## src/rtl/accum_pkg.sv

```systemverilog
// Shared definitions for the accumulate instruction interface (issuer and engine side).
// Opcodes, field widths, FSM state encoding and instruction-word builders.
package accum_pkg;

  localparam int INSTR_W = 64;
  localparam int OP_W    = 4;
  localparam int CNT_W   = 28;
  localparam int CAP_W   = 32;

  localparam logic [OP_W-1:0] OP_NOP     = 4'h0;
  localparam logic [OP_W-1:0] OP_CONFIG  = 4'h1;
  localparam logic [OP_W-1:0] OP_ACCUM   = 4'h2;
  localparam logic [OP_W-1:0] OP_DISABLE = 4'h3;

  typedef enum logic [2:0] {
    IDLE,
    CFG,
    ACCUM,
    DIS,
    WAIT
  } state_t;

  function automatic logic [INSTR_W-1:0] instr_op(input logic [OP_W-1:0] op);
    return {op, {(INSTR_W-OP_W){1'b0}}};
  endfunction

  function automatic logic [INSTR_W-1:0] instr_config(input logic [CNT_W-1:0] cnt,
                                                      input logic [CAP_W-1:0] cap);
    return {OP_CONFIG, cnt, cap};
  endfunction

  function automatic logic [OP_W-1:0] instr_opcode(input logic [INSTR_W-1:0] word);
    return word[INSTR_W-1 -: OP_W];
  endfunction

endpackage

```

## src/rtl/accum_instr_issuer.sv

```systemverilog
// Issues CONFIG, ACCUMULATE x n, DISABLE to the accumulate engine for one job at a time.
// All outputs registered; element handshake appears on the bus one cycle later, done 3 cycles after the last element.
module accum_instr_issuer
  import accum_pkg::*;
#(
  parameter int DATA_W = 64
) (
  input  logic               clk,
  input  logic               reset_n,
  input  logic               job_valid,
  output logic               job_ready,
  input  logic [CNT_W-1:0]   job_count,
  input  logic [CAP_W-1:0]   job_capacity,
  input  logic               vec_valid,
  output logic               vec_ready,
  input  logic [DATA_W-1:0]  vec_data,
  output logic [INSTR_W-1:0] instruction,
  output logic [DATA_W-1:0]  data_out,
  input  logic [DATA_W-1:0]  result_in,
  input  logic               bp_signal,
  output logic               done,
  output logic [DATA_W-1:0]  job_sum,
  output logic [CNT_W-1:0]   dropped,
  output logic               err_bp,
  output logic               busy
);

  state_t            state;
  logic [CNT_W-1:0]  remaining;
  logic [CNT_W-1:0]  issued;
  logic [CNT_W-1:0]  n_issue;
  logic [CNT_W-1:0]  drop_cnt;
  logic [DATA_W-1:0] base;
  logic              err_seen;
  logic              acc_vis;

  logic              job_hs;
  logic              vec_hs;
  logic [CNT_W-1:0]  job_n_issue;
  logic              can_issue;
  logic              last_elem;
  logic              bp_hit;

  assign job_hs    = job_valid & job_ready;
  assign vec_hs    = vec_valid & vec_ready;
  assign can_issue = issued < n_issue;
  assign last_elem = remaining == CNT_W'(1);
  assign bp_hit    = acc_vis & bp_signal;

  // Capacity is a full 32-bit value: a large capacity must never truncate the count.
  assign job_n_issue = ({{(CAP_W-CNT_W){1'b0}}, job_count} < job_capacity)
                       ? job_count : job_capacity[CNT_W-1:0];

  always_ff @(posedge clk or negedge reset_n) begin
    if (!reset_n) begin
      state       <= IDLE;
      job_ready   <= 1'b0;
      vec_ready   <= 1'b0;
      instruction <= instr_op(OP_NOP);
      data_out    <= '0;
      done        <= 1'b0;
      job_sum     <= '0;
      dropped     <= '0;
      err_bp      <= 1'b0;
      busy        <= 1'b0;
      remaining   <= '0;
      issued      <= '0;
      n_issue     <= '0;
      drop_cnt    <= '0;
      base        <= '0;
      err_seen    <= 1'b0;
      acc_vis     <= 1'b0;
    end else begin
      done        <= 1'b0;
      instruction <= instr_op(OP_NOP);
      // bp_signal answers the previous visible word; only ACCUMULATE answers count.
      acc_vis     <= (instr_opcode(instruction) == OP_ACCUM);
      if (bp_hit) err_seen <= 1'b1;

      case (state)
        IDLE: begin
          if (job_hs) begin
            state       <= CFG;
            job_ready   <= 1'b0;
            busy        <= 1'b1;
            instruction <= instr_config(job_count, job_capacity);
            remaining   <= job_count;
            n_issue     <= job_n_issue;
            issued      <= '0;
            drop_cnt    <= '0;
            err_seen    <= 1'b0;
            dropped     <= '0;
            err_bp      <= 1'b0;
          end else begin
            job_ready <= 1'b1;
          end
        end

        CFG: begin
          // Engine keeps its result across jobs, so the sum is taken relative to this point.
          base <= result_in;
          if (remaining == '0) begin
            state <= DIS;
          end else begin
            state     <= ACCUM;
            vec_ready <= 1'b1;
          end
        end

        ACCUM: begin
          if (vec_hs) begin
            remaining <= remaining - CNT_W'(1);
            if (can_issue) begin
              instruction <= instr_op(OP_ACCUM);
              data_out    <= vec_data;
              issued      <= issued + CNT_W'(1);
            end else begin
              drop_cnt <= drop_cnt + CNT_W'(1);
            end
            if (last_elem) begin
              state     <= DIS;
              vec_ready <= 1'b0;
            end
          end
        end

        DIS: begin
          instruction <= instr_op(OP_DISABLE);
          state       <= WAIT;
        end

        WAIT: begin
          job_sum   <= result_in - base;
          dropped   <= drop_cnt;
          err_bp    <= err_seen | bp_hit;
          done      <= 1'b1;
          state     <= IDLE;
          job_ready <= 1'b1;
          busy      <= 1'b0;
        end

        default: begin
          state     <= IDLE;
          vec_ready <= 1'b0;
          busy      <= 1'b0;
        end
      endcase
    end
  end

endmodule
```

## config.mk

```make
export PLATFORM = asap7
export DESIGN_NAME = accum_instr_issuer
export DESIGN_NICKNAME = d
export VERILOG_FILES = /design/src/rtl/accum_pkg.sv /design/src/rtl/accum_instr_issuer.sv
export SDC_FILE = /design/constraint.sdc
export NUM_CORES = 1
export LEC_CHECK = 0
export ABC_CLOCK_PERIOD_IN_PS = 920
export BUFFER_PORTS_ARGS = -buffer_cell BUFx2_ASAP7_75t_R
export CAP_MARGIN = 20
export CORE_UTILIZATION = 49
export CORNER = WC
export CTS_CLUSTER_SIZE = 40
export DETAILED_ROUTE_END_ITERATION = 16
export PLACE_DENSITY = 0.71
export SETUP_SLACK_MARGIN = 20.0
export SYNTH_ARGS = -nofsm -noshare
export SYNTH_HDL_FRONTEND = slang
export SYNTH_SLANG_ARGS = --single-unit
```

## constraint.sdc

```tcl
# times in ps, capacitances in fF
create_clock -name clk -period 920 [get_ports clk]
set_input_delay 138 -clock clk [delete_from_list [all_inputs] [get_ports clk]]
set_output_delay 138 -clock clk [all_outputs]
set_load 2 [all_outputs]
```

## asap7_excerpts/config.mk

```make
# From asap7/config.mk (excerpt)
# The design's config.mk overrides what is set with ?=.
export DONT_USE_CELLS          = *x1p*_ASAP7* *xp*_ASAP7*
export DONT_USE_CELLS          += SDF* ICG*
export IO_PLACER_H             ?= M4
export IO_PLACER_V             ?= M5
export PLACE_DENSITY ?= 0.60
export MIN_ROUTING_LAYER       ?= M2
export MIN_CLK_ROUTING_LAYER   ?= M4
export MAX_ROUTING_LAYER       ?= M7
```

## asap7_excerpts/tech.lef

```lef
# From asap7/lef/asap7_tech_1x_201209.lef (excerpt)
LAYER M1
  TYPE ROUTING ;
  DIRECTION VERTICAL ;
  PITCH 0.036 ;
  WIDTH 0.018 ;
END M1
LAYER M2
  TYPE ROUTING ;
  DIRECTION HORIZONTAL ;
  WIDTH 0.018 ;
  PITCH 0.045 0.036 ;
END M2
LAYER M3
  TYPE ROUTING ;
  DIRECTION VERTICAL ;
  PITCH 0.036 ;
  WIDTH 0.018 ;
END M3
LAYER M4
  TYPE ROUTING ;
  DIRECTION HORIZONTAL ;
  PITCH 0.048 ;
  WIDTH 0.024 ;
END M4
LAYER M5
  TYPE ROUTING ;
  DIRECTION VERTICAL ;
  PITCH 0.048 ;
  WIDTH 0.024 ;
END M5
LAYER M6
  TYPE ROUTING ;
  DIRECTION HORIZONTAL ;
  PITCH 0.064 ;
  WIDTH 0.032 ;
END M6
LAYER M7
  TYPE ROUTING ;
  DIRECTION VERTICAL ;
  PITCH 0.064 ;
  WIDTH 0.032 ;
  TYPE ROUTING ;
  DIRECTION VERTICAL ;
END M7
# From asap7/lef/asap7sc7p5t_28_R_1x_220121a.lef (excerpt)
SITE asap7sc7p5t
  CLASS CORE ;
  SIZE 0.054 BY 0.270 ;
END asap7sc7p5t
```

## asap7_excerpts/setRC.tcl

```tcl
# From asap7/setRC.tcl (excerpt)
# Resistance in kohm and capacitance in fF, per um of wire. Final timing uses extracted values instead.
set_layer_rc -layer M2 -resistance 4.62311E-02 -capacitance 1.84542E-01
set_layer_rc -layer M3 -resistance 3.63251E-02 -capacitance 1.53955E-01
set_layer_rc -layer M4 -resistance 2.03083E-02 -capacitance 1.89434E-01
set_layer_rc -layer M5 -resistance 1.93005E-02 -capacitance 1.71593E-01
set_layer_rc -layer M6 -resistance 1.18619E-02 -capacitance 1.76146E-01
set_layer_rc -layer M7 -resistance 1.25311E-02 -capacitance 1.47030E-01
set_wire_rc -signal -resistance 3.23151E-02 -capacitance 1.73323E-01
set_wire_rc -clock -resistance 5.13971E-02 -capacitance 1.44549E-01
```

## asap7_excerpts/cells.lib

```liberty
/* Parts of the Liberty data used for synthesis and timing (excerpt, values as in the source).
   Cells: for some kinds of gate, the type with the most total area after synthesis (run 1). It also
   covers part of the worst setup path after layout (run 1). Delay tables are given for some arcs of
   that path, cut to the rows and columns near its slews and loads. Where several tables fit an
   arc's edges, the slowest sets its delay; tables that set no delay on this path are left out.
   Further tables are examples, with their first few index points only. Units and nominal
   conditions, the same in each file, are given once. Other cells, attributes and tables are
   omitted. */
/* asap7/lib/NLDM/asap7sc7p5t_AO_RVT_SS_nldm_211120.lib.gz */
library (asap7sc7p5t_AO_RVT_SS_nldm_211120) {
  delay_model : table_lookup;
  capacitive_load_unit (1,ff);
  leakage_power_unit : "1pW";
  time_unit : "1ps";
  voltage_unit : "1V";
  nom_temperature : 100;
  nom_voltage : 0.63;
  operating_conditions (PVT_0P63V_100C) {
    process : 1;
    temperature : 100;
    voltage : 0.63;
  }
  cell (AO21x1_ASAP7_75t_R) {
    area : 0.08748;
    leakage_power () {
      value : 1595.57;
    }
    pin (Y) {
      direction : output;
      function : "(A1 * A2) + (B)";
      max_capacitance : 46.08;
    }
    pin (A1) {
      direction : input;
      capacitance : 0.514506;
    }
    pin (A2) {
      direction : input;
      capacitance : 0.528252;
    }
    pin (B) {
      direction : input;
      capacitance : 0.529141;
    }
  }
}
/* asap7/lib/NLDM/asap7sc7p5t_SEQ_RVT_SS_nldm_220123.lib */
library (asap7sc7p5t_SEQ_RVT_SS_nldm_220123) {
  lu_table_template (delay_template_7x7) {
    variable_1 : input_net_transition;
    variable_2 : total_output_net_capacitance;
  }
  power_lut_template (passive_power_template_7x1) {
    variable_1 : input_transition_time;
  }
  cell (DFFASRHQNx1_ASAP7_75t_R) {
    area : 0.37908;
    leakage_power () {
      value : 4004.39;
    }
    pin (QN) {
      direction : output;
      function : "IQN";
      max_capacitance : 46.08;
      timing () {
        related_pin : "CLK";
        timing_sense : non_unate;
        timing_type : rising_edge;
        cell_fall (delay_template_7x7) {
          index_1 ("10, 20, 40");
          index_2 ("2.88, 5.76");
          values ( \
            "105.75, 126.286", \
            "109.433, 129.978", \
            "116.347, 136.878" \
          );
        }
      }
    }
    pin (CLK) {
      direction : input;
      capacitance : 0.433982;
      internal_power () {
        when : "(!D * !RESETN * !SETN * !QN)";
        rise_power (passive_power_template_7x1) {
          index_1 ("5, 10, 20");
          values ( \
            "0.212268, 0.210696, 0.208206" \
          );
        }
      }
    }
    pin (D) {
      direction : input;
      capacitance : 0.527811;
    }
    pin (RESETN) {
      direction : input;
      capacitance : 0.704025;
    }
    pin (SETN) {
      direction : input;
      capacitance : 1.02641;
    }
    ff (IQN,IQNN) {
      clear : "!SETN";
      clocked_on : "CLK";
      next_state : "!D";
      preset : "!RESETN";
    }
  }
}
/* asap7/lib/NLDM/asap7sc7p5t_SIMPLE_RVT_SS_nldm_211120.lib.gz */
library (asap7sc7p5t_SIMPLE_RVT_SS_nldm_211120) {
  lu_table_template (delay_template_7x7_x1) {
    variable_1 : input_net_transition;
    variable_2 : total_output_net_capacitance;
  }
  cell (AND2x2_ASAP7_75t_R) {
    area : 0.08748;
    leakage_power () {
      value : 2258.46;
    }
    pin (Y) {
      direction : output;
      function : "(A * B)";
      max_capacitance : 92.16;
      timing () {
        related_pin : "B";
        timing_sense : positive_unate;
        timing_type : combinational;
        cell_rise (delay_template_7x7_x1) {
          index_1 ("10, 20");
          index_2 ("1.44, 2.88, 5.76");
          values ( \
            "29.6422, 35.3243, 45.3045", \
            "32.8624, 38.5289, 48.544" \
          );
        }
      }
    }
    pin (A) {
      direction : input;
      capacitance : 0.447496;
    }
    pin (B) {
      direction : input;
      capacitance : 0.490388;
    }
  }
  cell (OR4x1_ASAP7_75t_R) {
    area : 0.10206;
    pin (Y) {
      direction : output;
      function : "(A) + (B) + (C) + (D)";
      max_capacitance : 46.08;
      timing () {
        related_pin : "D";
        timing_sense : positive_unate;
        timing_type : combinational;
        cell_fall (delay_template_7x7_x1) {
          index_1 ("40, 80, 160");
          index_2 ("0.72, 1.44, 2.88, 5.76");
          values ( \
            "62.8918, 69.2171, 79.3043, 96.0238", \
            "68.3739, 74.7798, 84.9038, 101.72", \
            "75.2236, 81.9544, 92.5313, 109.861" \
          );
        }
      }
    }
    pin (A) {
      direction : input;
      capacitance : 0.553988;
    }
    pin (B) {
      direction : input;
      capacitance : 0.50988;
    }
    pin (C) {
      direction : input;
      capacitance : 0.505853;
    }
    pin (D) {
      direction : input;
      capacitance : 0.524946;
    }
  }
  cell (OR5x1_ASAP7_75t_R) {
    area : 0.11664;
    pin (Y) {
      direction : output;
      function : "(A) + (B) + (C) + (D) + (E)";
      max_capacitance : 46.08;
      timing () {
        related_pin : "E";
        timing_sense : positive_unate;
        timing_type : combinational;
        cell_fall (delay_template_7x7_x1) {
          index_1 ("40, 80");
          index_2 ("2.88, 5.76, 11.52");
          values ( \
            "95.0801, 113.129, 144.065", \
            "100.183, 118.266, 149.24" \
          );
        }
      }
    }
    pin (A) {
      direction : input;
      capacitance : 0.483058;
    }
    pin (B) {
      direction : input;
      capacitance : 0.434739;
    }
    pin (C) {
      direction : input;
      capacitance : 0.433194;
    }
    pin (D) {
      direction : input;
      capacitance : 0.434474;
    }
    pin (E) {
      direction : input;
      capacitance : 0.47167;
    }
  }
  cell (XOR2x2_ASAP7_75t_R) {
    area : 0.16038;
    leakage_power () {
      value : 3291.53;
    }
    pin (Y) {
      direction : output;
      function : "(A * !B) + (!A * B)";
      max_capacitance : 92.16;
      timing () {
        related_pin : "B";
        timing_sense : negative_unate;
        timing_type : combinational;
        when : "A";
        cell_rise (delay_template_7x7_x1) {
          index_1 ("40, 80");
          index_2 ("1.44, 2.88");
          values ( \
            "59.9333, 65.8999", \
            "69.838, 75.7896" \
          );
        }
      }
    }
    pin (A) {
      direction : input;
      capacitance : 0.847255;
    }
    pin (B) {
      direction : input;
      capacitance : 0.901156;
    }
  }
}
```

; ---- Word level (Yosys, flattened, before mapping)
; Index checks and enable logic that the tools add are counted.
[totals]
ff_bits = 406
latchBits = 0
ram_bits = 0
rom_bits = 0
in_bits = 193
wordCells = 91
mem_count = 0
[classes]
n_addsub = 4
mul = 0
div = 0
magnitude_cmp = 2
n_eq_ne = 12
shifts = 0
muxes = 35
n_bitwise = 6
reduce_logical = 15
[ops]
columns = operator, count
row1 = 28-bit 2-to-1 mux, 8
row2 = 28-bit case mux with 2 select lines, 4
row3 = 62-bit case mux with 3 select lines, 1
row4 = 62-bit 2-to-1 mux, 2
row5 = 64-bit subtractor, 1
row6 = 61-bit 2-to-1 mux, 1
row7 = "28-bit by 1-bit adder with 28-bit output, second input constant", 2
row8 = 28-bit by 32-bit less-than comparator with 1-bit output, 1
row9 = "28-bit by 1-bit == test with 1-bit output, second input constant", 1
row10 = 28-bit logical NOT, 1
row11 = 28-bit less-than comparator, 1
row12 = "28-bit by 1-bit subtractor with 28-bit output, second input constant", 1
row13 = "2-bit inequality test, second input constant", 6
row14 = 3-bit case mux with 4 select lines, 1
row15 = 4-bit AND reduction, 3
row16 = 1-bit 2-to-1 mux, 11
row17 = 3-bit 2-to-1 mux, 3
row18 = 3-bit AND reduction, 3
row19 = "3-bit by 2-bit == test with 1-bit output, second input constant", 2
row20 = 1-bit case mux with 2 select lines, 3
row21 = 2-bit AND reduction, 3
row22 = 3-bit OR reduction, 2
row23 = "4-bit by 2-bit == test with 1-bit output, second input constant", 1
row24 = 2-bit nonzero test, 2
row25 = other kinds (7), 10

; ---- Depth between registers and ports, before layout
; Gate-level depths: netlist (run 1).
[depth]
depth_word = 4
mapped_depth = 12
mapped_depth_nobuf = 11

; ---- Worst setup path before layout (run 1)
; No wires, ideal clock.
[synth_timing]
kind = reg2reg
from = register drop_cnt[2]
to = register drop_cnt[23]
setup_time_ps = 33.9
arrival_time_ps = 709.4
slack_ps = 176.7
stages_incl_launch_ff = 10
synth_period_minus_slack_ps = 743.3
path_cell_list = DFFASRHQNx1 > OR5x1 > OR3x1 > OR4x1 > OR2x2 > OR3x1 > OR4x1 > OR5x1 > XOR2x2 > AND2x2
[synth_between]
elab_chain_cells = 4
[synth_rtl]
columns = item, line_no
row1 = start: declaration, accum_instr_issuer.sv:32  ; logic [CNT_W-1:0] drop_cnt;
row2 = start signal: assignment, accum_instr_issuer.sv:118  ; drop_cnt <= drop_cnt + CNT_W'(1);
row3 = 28-bit by 1-bit adder with 28-bit output, accum_instr_issuer.sv:118
row4 = 28-bit 2-to-1 mux, accum_instr_issuer.sv:113  ; if (can_issue) begin
row5 = 28-bit 2-to-1 mux, accum_instr_issuer.sv:111  ; if (vec_hs) begin
row6 = 28-bit case mux with 2 select lines, accum_instr_issuer.sv:80  ; case (state)
; Every way passes these cells. The select of a mux whose other input is x is not followed.
; A chain may end at the register's enable or synchronous reset.

; ---- Worst setup path in the final report (run 1)
; Same ends and word-level chain as after synthesis.

; ---- The excerpt's cells in the synthesized netlist (run 1)
[synth_cell_usage]
columns = cell, count, area_um2
row1 = DFFASRHQNx1, 404, 153.148
row2 = AO21x1, 275, 24.057
row3 = AND2x2, 225, 19.683
row4 = XOR2x2, 101, 16.198
row5 = OR4x1, 28, 2.858
row6 = OR5x1, 8, 0.933
row7 = other types (34), 1634, 151.501
row8 = total, 2675, 368.378

; ---- Worst setup path after layout (run 1), arc by arc
; With extracted wires. A load is pins plus wire; the timer also models wire resistance, so a delay can differ from the table's value at that load.
[layout_launch]
kind = reg2reg
launch_clock_arrival_ps = 142.2
[layout_arcs]
columns = cell, arc, edge_in_out, wire_delay_in_ps, input_transition_ps, fanout, output_load_fF, arc_delay_ps
row1 = DFFASRHQNx1, CLK -> QN, rise -> fall, 0.0, 22.7, 5, 4.72, 123.3
row2 = OR5x1, C -> Y, fall -> fall, 0.3, 81.3, 4, 3.36, 101.2
row3 = OR3x1, C -> Y, fall -> fall, 0.7, 55.8, 5, 3.57, 70.5
row4 = OR4x1, D -> Y, fall -> fall, 0.5, 49.6, 2, 1.15, 67.9
row5 = OR2x2, B -> Y, fall -> fall, 0.1, 28.0, 7, 4.77, 51.9
row6 = OR3x1, C -> Y, fall -> fall, 0.6, 36.4, 4, 2.95, 64.1
row7 = OR4x1, D -> Y, fall -> fall, 0.2, 42.7, 4, 2.99, 80.2
row8 = OR5x1, E -> Y, fall -> fall, 0.4, 47.2, 5, 4.02, 103.0
row9 = XOR2x2, B -> Y, fall -> rise, 0.3, 64.8, 1, 0.53, 62.3
row10 = AND2x2, B -> Y, rise -> rise, 0.0, 15.2, 1, 0.58, 27.9
[layout_capture]
arrival_time_ps = 897.4
required_ps = 1031.8
slack_ps = 134.4

==> impl_metrics.env, run 1 <==
export IMPL_fin_ws_ps=134
export IMPL_max_slew_margin_pct=12.9
export IMPL_cts_tree="built"
export IMPL_wl_m4_mm=1.23
export IMPL_ys_warnings_count=1
export IMPL_cellLeakagePower_nw=4160
export IMPL_drv_cap=0
export IMPL_synth_seq_cells=404
export IMPL_vias=28200
export IMPL_r2r_slack_ps=134
export IMPL_timing_fmax_mhz=1270
export IMPL_fin_crit_sh_pct=85.4
export IMPL_crit_chain="OR5x1, OR3x1, OR4x1, OR2x2, OR3x1, OR4x1, OR5x1, XOR2x2, AND2x2"
export IMPL_final_common_cell="BUFx2"
export IMPL_startpoint_type="flip-flop"
export IMPL_clock_skew_ps=18.2
export IMPL_vdd_drop_max_mv=3.11
export IMPL_crit_path_end="drop_cnt[23]"
export IMPL_status="complete, no violations"
export IMPL_cts_setup_buffers=0
export IMPL_dieArea_um2=865
export IMPL_synthCells=2675
export IMPL_drc=0
export IMPL_avgRoutedWirePerCell_um=2.47
export IMPL_clkLatencyLatePin_ps=147
export IMPL_async_flop_share_pct=100
export IMPL_end_kind="flip-flop"
export IMPL_area_growth_synth_to_final_pct=15.6
export IMPL_numPortBuffers=415
export IMPL_tightest_slew_ps=279
export IMPL_hold_viol=0
export IMPL_crit_family="simple AND/OR/NAND/NOR gates"
export IMPL_slowest_delay_ps=123
export IMPL_path_buf_inv=0
export IMPL_post_cts_resized=0
export IMPL_drtIter0Drc=801
export IMPL_final_cells=3662
export IMPL_routabilityCongestion=0.617
export IMPL_dp_hpwl_mm=6.92
export IMPL_avgSynthCellArea_um2=0.138
export IMPL_cp_slowest_cell="DFFASRHQNx1"
export IMPL_ys_flop_type="DFFASRHQNx1"
export IMPL_grt_pass1_vias=24900
export IMPL_synth_area_top_cells="DFFASRHQNx1, AO21x1, AND2x2, XOR2x2, INVx1"
export IMPL_firstDrtPassIters=6
export IMPL_detail_route_antenna_nets=0
export IMPL_num_fill_cells=3933
export IMPL_intPower_mw=1.33
export IMPL_cts_sinks=404
export IMPL_layout_min_cycle_time_ps=786
export IMPL_cts_made_buffers=25
export IMPL_grt_remaining_overflow=0
export IMPL_grt_max_degree=80
export IMPL_cts_root_buf="BUFx8"
export IMPL_setup_tns_ps=0
export IMPL_final_setup_viol_count=0
export IMPL_ys_seq_area_share_pct=41.6
export IMPL_critPathArrivalTime_ps=897
export IMPL_h_tree_depth=1
export IMPL_multi_input_area_um2=189
export IMPL_final_cell_mix="BUFx2, DFFASRHQNx1, TIEHIx1"
export IMPL_die_w_um=29.4
export IMPL_fin_nets=3585
export IMPL_finalMaxSlewViolations=0
export IMPL_syn_area_um2=368
export IMPL_power_frac_seq_pct=31.1
export IMPL_startpoint="drop_cnt[2]"
export IMPL_path_max_fanout=7
export IMPL_pre_cts_ws_ps=143
export IMPL_ff2ff_path_depth=9
export IMPL_p_sw_mw=0.867
export IMPL_die_h_um=29.4
export IMPL_drt_m2_wl_mm=3.36
export IMPL_ys_types=40
export IMPL_comb_power_share_pct=54.1
export IMPL_worstSetupPathType="reg2reg"
export IMPL_wl_mm=9.04
export IMPL_vias_per_cell=7.71
export IMPL_worstPathRequired_ps=1032
export IMPL_hold_path_class="in2async"
export IMPL_p_clk_share_pct=14.8
export IMPL_wl_m3_mm=4.11
export IMPL_clk_pin_slew_worst_paths_ps=23
export IMPL_netSwitchingFraction_pct=39.5
export IMPL_yosys_area_top_type="DFFASRHQNx1"
export IMPL_yosysTopAreaCellShare_pct=41.6
export IMPL_regArea_um2=153
export IMPL_rows=101
export IMPL_drive_gt1_share_pct=35.4
export IMPL_placed_cells=3617
export IMPL_clockBufferDepth=3
export IMPL_timing_rr_end="drop_cnt[23]"
export IMPL_grt_pass1_wl_mm=13.7
export IMPL_grt_total_usage_pct=12.1
export IMPL_antenna_cells=0
export IMPL_hold_buffers=0
export IMPL_path_depth=9
export IMPL_timing_rr_start="drop_cnt[2]"
export IMPL_fin_util_pct=57.0
export IMPL_p_per_area_nw_per_um2=5160
export IMPL_rsz0062_at_grt="false"
export IMPL_pin_count=418
export IMPL_core_um2=747
export IMPL_initial_core_util_pct=49.3
[cell type report]
type | instances | share of cell area [%]
Clock inverter | 6 | 0.267
Inverter | 346 | 3.57
Clock buffer | 39 | 2.29
Timing Repair Buffer | 439 | 7.66
Tap cell | 253 | 1.73
Multi-Input combinational cell | 1769 | 44.3
Sequential cell | 404 | 36.0
Tie cell | 406 | 4.17
[power by group through the flow]
stage,Combinational [mW],Sequential (mW),Clock (mW)
final,1.19,0.684,0.325
after detailed placement,1.18,0.690,0
after floorplan,0.988,0.668,0
after global placement,1.17,0.687,0
after global routing,1.24,0.694,0.343
after CTS,1.18,0.683,0.330
[sequential cells by signal (all words and copies together), names as in the netlist, 3 cells and up]
signal       count
state            3
issued          28
dropped         28
instruction     62
base            64
job_sum         64
drop_cnt        28
remaining       28
n_issue         28
data_out        64
[synthesized netlist by cell type (10+ instances only)]
master / number
OR3x1: 112
OA211x2: 95
AO221x1: 23
AO21x1: 275
OR4x1: 28
AND3x1: 150
AND2x2: 225
NAND2x1: 110
AO32x1: 17
XNOR2x2: 80
OAI22x1: 40
BUFx2: 154
AND5x1: 12
AOI21x1: 50
XOR2x2: 101
OAI21x1: 28
DFFASRHQNx1: 404
OR2x2: 41
AOI22x1: 10
OA21x2: 104
AO22x1: 23
MAJx2: 44
INVx1: 346
NOR2x1: 83
AND4x1: 64
[layer usage]
layer | GRT usage (%) | vias to the layer above | part of all wire (%)
M5 | 2.67 | 6 | 3.7
M4 | 4.03 | 329 | 14
M1 | - | 10100 | -
M7 | 0 | - | 0
M3 | 22.8 | 2197 | 45
M6 | 0 | 0 | 0.011
M2 | 30.4 | 15600 | 37
[worst register-to-register path, stage by stage (launching register included)]
cell         delay [ps]
DFFASRHQNx1         123
OR5x1               102
OR3x1                71
OR4x1                68
OR2x2                52
OR3x1                65
OR4x1                80
OR5x1               103
XOR2x2               63
AND2x2               28
[worst min path at each step]
stage                   from       endpoint  slack, ps  cells after the start
3_3_place_gp          err_bp         err_bp         84                      1
6_report             reset_n       base[42]          9                      1
3_5_place_dp   remaining[19]  remaining[19]         84                      1
4_1_cts              reset_n    job_sum[40]          5                      1
2_1_floorplan         err_bp         err_bp         80                      1
5_1_grt              reset_n    job_sum[36]          3                      1
[metrics by stage]
| stage | hold WS, ps | cell area, um2 | power [mW] |
|---|---|---|---|
| finish | 8.83 | 426 | 2.20 |
| global route | 3.25 | 426 | 2.28 |
| CTS | 5.08 | 426 | 2.20 |
| detailed placement | 84.3 | 415 | 1.87 |
| global placement | 83.5 | 415 | 1.85 |
| floorplan | 80.1 | 386 | 1.66 |
[cell families (layout without fill, tap and decap cells)]
kind of cell	count (synthesis)	count (layout)	share of synthesized area [%]
simple gates	842	842	20.7
compound gates	701	701	21.1
buf+inv	500	830	7.16
flops	404	404	41.6
xor+xnor	181	181	7.88
fa+ha+maj	45	45	1.62
other cells	2	406	0.0237
Power figures use the tool's default switching activity.
==> run 2, diff against run 1 <==
--- a/config.mk
+++ b/config.mk
@@ -8,12 +8,14 @@
 export ABC_CLOCK_PERIOD_IN_PS = 920
 export BUFFER_PORTS_ARGS = -buffer_cell BUFx2_ASAP7_75t_R
 export CAP_MARGIN = 20
-export CORE_UTILIZATION = 49
+export CORE_MARGIN = 2
+export CORE_UTILIZATION = 53
 export CORNER = WC
 export CTS_CLUSTER_SIZE = 40
 export DETAILED_ROUTE_END_ITERATION = 16
-export PLACE_DENSITY = 0.71
+export PLACE_DENSITY = 0.76
 export SETUP_SLACK_MARGIN = 20.0
+export SLEW_MARGIN = 0
 export SYNTH_ARGS = -nofsm -noshare
 export SYNTH_HDL_FRONTEND = slang
 export SYNTH_SLANG_ARGS = --single-unit
==> run 2 against run 1 <==
  * Sequential power about the same
  * Core utilization increased by 4.8 points
  * Maximum frequency is 0.32% lower
  * Critical path depth unchanged
  * Cell count shrank 0.19%
  * Flip-flop and latch count did not move
  * Die area increased by 6.5%
  * Critical path type unchanged
  * Largest power group unchanged
==> impl_metrics.env, run 2 (synthesis results as in run 1) <==
export IMPL_hold_buffers=0
export IMPL_clock_skew_ps=18.9
export IMPL_status="complete, no violations"
export IMPL_ff2ff_path_depth=9
export IMPL_reg_top3="base x64, data_out x64, job_sum x64"
export IMPL_fin_hold_ws_ps=6.41
export IMPL_finalMaxSlewViolations=0
export IMPL_worstSetupPathType="reg2reg"
export IMPL_drc=0
export IMPL_tightest_slew_ps=305
export IMPL_path_buf_inv=0
export IMPL_core_um2=689
export IMPL_cts_tree="built"
export IMPL_h_tree_depth=1
export IMPL_drtIter0Drc=871
export IMPL_hold_path_class="in2async"
export IMPL_clk_pin_slew_worst_paths_ps=23
export IMPL_cts_root_buf="BUFx8"
export IMPL_pin_count=418
export IMPL_vias=28400
export IMPL_vias_per_cell=7.76
export IMPL_max_slew_margin_pct=4.62
export IMPL_timing_rr_start="drop_cnt[2]"
export IMPL_clkLatencyLatePin_ps=144
export IMPL_grt_pass1_wl_mm=14.3
export IMPL_slowest_delay_ps=122
export IMPL_fin_crit_sh_pct=85.7
export IMPL_final_common_cell="BUFx2"
export IMPL_cts_made_buffers=25
export IMPL_regArea_um2=153
export IMPL_worstPathRequired_ps=1026
export IMPL_path_max_fanout=7
export IMPL_hold_viol=0
export IMPL_startpoint_type="flip-flop"
export IMPL_grt_max_degree=80
export IMPL_timing_rr_end="drop_cnt[23]"
export IMPL_grt_remaining_overflow=0
export IMPL_rsz0062_at_grt="false"
export IMPL_detail_route_antenna_nets=0
export IMPL_setup_tns_ps=0
export IMPL_area_growth_synth_to_final_pct=15.5
export IMPL_final_cells=3655
export IMPL_grt_total_usage_pct=11.9
export IMPL_dieArea_um2=922
export IMPL_startpoint="drop_cnt[2]"
export IMPL_firstDrtPassIters=4
export IMPL_end_kind="flip-flop"
export IMPL_layout_min_cycle_time_ps=788
export IMPL_final_cell_mix="BUFx2, DFFASRHQNx1, TIEHIx1"
export IMPL_avgRoutedWirePerCell_um=2.61
export IMPL_crit_family="simple AND/OR/NAND/NOR gates"
export IMPL_antenna_cells=0
export IMPL_cts_sinks=404
export IMPL_grt_pass1_vias=25100
export IMPL_r2r_slack_ps=132
export IMPL_crit_chain="OR5x1, OR3x1, OR4x1, OR2x2, OR3x1, OR4x1, OR5x1, XOR2x2, AND2x2"
export IMPL_final_setup_viol_count=0
export IMPL_p_per_area_nw_per_um2=5170
export IMPL_dp_hpwl_mm=7.42
export IMPL_fin_nets=3587
export IMPL_timing_fmax_mhz=1270
export IMPL_vdd_drop_max_mv=2.45
export IMPL_cts_setup_buffers=0
export IMPL_fin_util_pct=61.8
export IMPL_die_w_um=30.4
export IMPL_numPortBuffers=415
export IMPL_cellLeakagePower_nw=4160
export IMPL_routabilityCongestion=0.635
export IMPL_wl_mm=9.52
export IMPL_num_fill_cells=3597
export IMPL_drv_cap=0
export IMPL_initial_core_util_pct=53.5
export IMPL_multi_input_area_um2=189
export IMPL_drive_gt1_share_pct=35.5
export IMPL_die_h_um=30.4
export IMPL_cp_slowest_cell="DFFASRHQNx1"
export IMPL_post_cts_resized=0
export IMPL_placed_cells=3609
export IMPL_clockBufferDepth=3
export IMPL_critPathArrivalTime_ps=895
export IMPL_rows=97
run 2: changes by cell type in the layout (fill, tap and decap cells not counted), sizes merged:
| cell | delta |
|---|---|
| INV | +3 |
run 2: how the worst max path moves through the flow:
stage / end / slack (ps) / depth (start not counted)
floorplan: drop_cnt[23] / 177 / 9
global placement: drop_cnt[23] / 149 / 9
detailed placement: drop_cnt[23] / 141 / 9
CTS: drop_cnt[23] / 138 / 9
global route: drop_cnt[23] / 117 / 9
finish: drop_cnt[23] / 132 / 9
run 2: cell type report:
type,count,area share (%)
multi-input cells,1769,44.4
clock buffers,37,2.22
tie cells,406,4.17
clock inverters,9,0.325
well taps,243,1.67
inverters,346,3.57
flip-flops and latches,404,36.0
repair buffers,441,7.70
run 2: where the power goes:
part | switching (mW) | internal (mW)
combinational | 0.601 | 0.588
clock | 0.149 | 0.173
sequential | 0.122 | 0.560
total | 0.873 | 1.32
run 2: metrics by stage:
step | setup WS [ps] | instance area (um2) | power [mW]
after floorplan | 177 | 386 | 1.66
after global placement | 149 | 415 | 1.86
after detailed placement | 141 | 415 | 1.87
after CTS | 138 | 426 | 2.20
after global routing | 117 | 426 | 2.28
final | 132 | 426 | 2.20
run 2: per-layer routing:
metal  up-vias  track usage, %  wire [um]
M7           -               0          0
M6           0               0          0
M4         356            4.57       1390
M1       10100               -          -
M3        2258            22.7       4380
M2       15600            27.7       3250
M5           4            3.46        494
==> run 3, diff against run 2 <==
--- a/config.mk
+++ b/config.mk
@@ -9,11 +9,11 @@
 export BUFFER_PORTS_ARGS = -buffer_cell BUFx2_ASAP7_75t_R
 export CAP_MARGIN = 20
 export CORE_MARGIN = 2
-export CORE_UTILIZATION = 53
+export CORE_UTILIZATION = 50
 export CORNER = WC
 export CTS_CLUSTER_SIZE = 40
 export DETAILED_ROUTE_END_ITERATION = 16
-export PLACE_DENSITY = 0.76
+export PLACE_DENSITY = 0.73
 export SETUP_SLACK_MARGIN = 20.0
 export SLEW_MARGIN = 0
 export SYNTH_ARGS = -nofsm -noshare
==> run 3 against run 2 <==
  * Maximum frequency is 1.7% lower
  * Clock power hardly changed
  * Routed wire length is 1.4% higher
  * Critical path type unchanged
==> impl_metrics.env, run 3 (synthesis results as in run 1) <==
export IMPL_status="complete, no violations"
export IMPL_final_cell_mix="BUFx2, DFFASRHQNx1, TIEHIx1"
export IMPL_fin_crit_sh_pct=87.1
export IMPL_grt_pass1_wl_mm=14.3
export IMPL_hold_buffers=0
export IMPL_intPower_mw=1.32
export IMPL_cts_sinks=404
export IMPL_drive_gt1_share_pct=35.4
export IMPL_post_cts_resized=0
export IMPL_cts_setup_buffers=0
export IMPL_grt_pass1_vias=25100
export IMPL_clock_skew_ps=18.6
export IMPL_p_sw_mw=0.875
export IMPL_firstDrtPassIters=4
export IMPL_drv_cap=0
export IMPL_die_w_um=31.1
export IMPL_cts_made_buffers=25
export IMPL_vias_per_cell=7.76
export IMPL_hold_path_class="in2async"
export IMPL_detail_route_antenna_nets=0
export IMPL_max_slew_margin_pct=8.57
export IMPL_h_tree_depth=1
export IMPL_netSwitchingFraction_pct=39.7
export IMPL_grt_max_degree=90
export IMPL_cellLeakagePower_nw=4150
export IMPL_rsz0062_at_grt="false"
export IMPL_end_kind="flip-flop"
export IMPL_rows=99
export IMPL_layout_min_cycle_time_ps=801
export IMPL_p_per_area_nw_per_um2=5180
export IMPL_core_um2=723
export IMPL_vias=28400
export IMPL_fin_nets=3587
export IMPL_wl_mm=9.65
export IMPL_setup_tns_ps=0
export IMPL_tightest_slew_ps=293
export IMPL_drt_m2_wl_mm=3.37
export IMPL_hold_viol=0
export IMPL_timing_fmax_mhz=1250
export IMPL_grt_total_usage_pct=11.4
export IMPL_p_clk_share_pct=14.7
export IMPL_cts_root_buf="BUFx8"
export IMPL_vdd_drop_max_mv=2.62
export IMPL_final_common_cell="BUFx2"
export IMPL_cts_tree="built"
export IMPL_power_frac_seq_pct=31.1
export IMPL_dp_hpwl_mm=7.51
export IMPL_drtIter0Drc=864
export IMPL_fin_hold_ws_ps=5.42
export IMPL_report_power_total_mw=2.20
export IMPL_path_max_fanout=7
export IMPL_worstSetupPathType="reg2reg"
export IMPL_wl_m3_mm=4.26
export IMPL_final_setup_viol_count=0
export IMPL_initial_core_util_pct=50.9
export IMPL_pin_count=418
export IMPL_wl_m4_mm=1.44
export IMPL_antenna_cells=0
export IMPL_critPathArrivalTime_ps=906
export IMPL_avgRoutedWirePerCell_um=2.64
export IMPL_routabilityCongestion=0.605
export IMPL_design_area_um2=425
export IMPL_finalMaxSlewViolations=0
export IMPL_die_h_um=31.1
export IMPL_dpl_cell_area_um2=415
export IMPL_area_growth_synth_to_final_pct=15.4
export IMPL_grt_remaining_overflow=0
export IMPL_worstPathRequired_ps=1025
export IMPL_startpoint_type="flip-flop"
export IMPL_reg_top3="base x64, data_out x64, job_sum x64"
export IMPL_comb_power_share_pct=54.2
export IMPL_dieArea_um2=970
export IMPL_clk_pin_slew_worst_paths_ps=23
export IMPL_drc=0
export IMPL_clockBufferDepth=3
export IMPL_clkLatencyLatePin_ps=151
export IMPL_numPortBuffers=415
[run 3: cell types whose count changed in the layout (fill, tap and decap cells not counted), sizes merged]
cell / change
INV: -2
BUF: +1
CKINVDC: -1
[run 3: power groups by stage]
stage          Sequential, mW  Clock, mW  Combinational (mW)
6_report                0.685      0.323                1.19
5_1_grt                 0.694      0.338                1.24
4_1_cts                 0.684      0.326                1.19
3_5_place_dp            0.691          0                1.18
3_3_place_gp            0.688          0                1.17
2_1_floorplan           0.668          0               0.988
[run 3: critical path: stages, from the launching register on]
cell,delay (ps)
DFFASRHQNx1,122
OR5x1,100
OR3x1,71
OR4x1,70
OR2x2,53
OR3x1,66
OR4x1,81
OR5x1,104
XOR2x2,64
AND2x2,28
[run 3: per-layer routing]
layer	up-vias	part of all wire (%)	GRT usage (%)
M1	10100	-	-
M2	15600	35	26.7
M3	2279	44	20.9
M4	350	15	4.80
M5	2	5.9	3.99
M6	0	0.062	0
M7	-	0	0
[run 3: layout make-up]
type | instances | area (um2)
Fill cell | 3783 | 298
Multi-Input combinational cell | 1769 | 189
Sequential cell | 404 | 153
Timing Repair Buffer | 441 | 32.7
Tie cell | 406 | 17.8
Inverter | 346 | 15.2
Clock buffer | 38 | 9.61
Tap cell | 248 | 7.23
Clock inverter | 6 | 0.860
[run 3: final timing paths]
kind / start / cells after the start / to / slack (ps)
setup reg to reg: drop_cnt[2] / 9 / drop_cnt[23] / 119
max in group asynchronous: reset_n / 2 / data_out[23] / 654
setup / recovery: drop_cnt[2] / 9 / drop_cnt[23] / 119
hold reg to reg: drop_cnt[10] / 1 / dropped[10] / 79
hold / removal: reset_n / 1 / instruction[29] / 5
min in group clk: job_capacity[29] / 2 / instruction[29] / 12
[run 3: through the flow]
stage | cells | worst slack, ps | utilization, %
after floorplan | 3079 | 177 | -
after global placement | 3614 | 148 | 57.4
after detailed placement | 3614 | 139 | 57.4
after CTS | 3658 | 125 | 58.8
after global routing | 3658 | 105 | 58.8
final | 3658 | 119 | 58.8
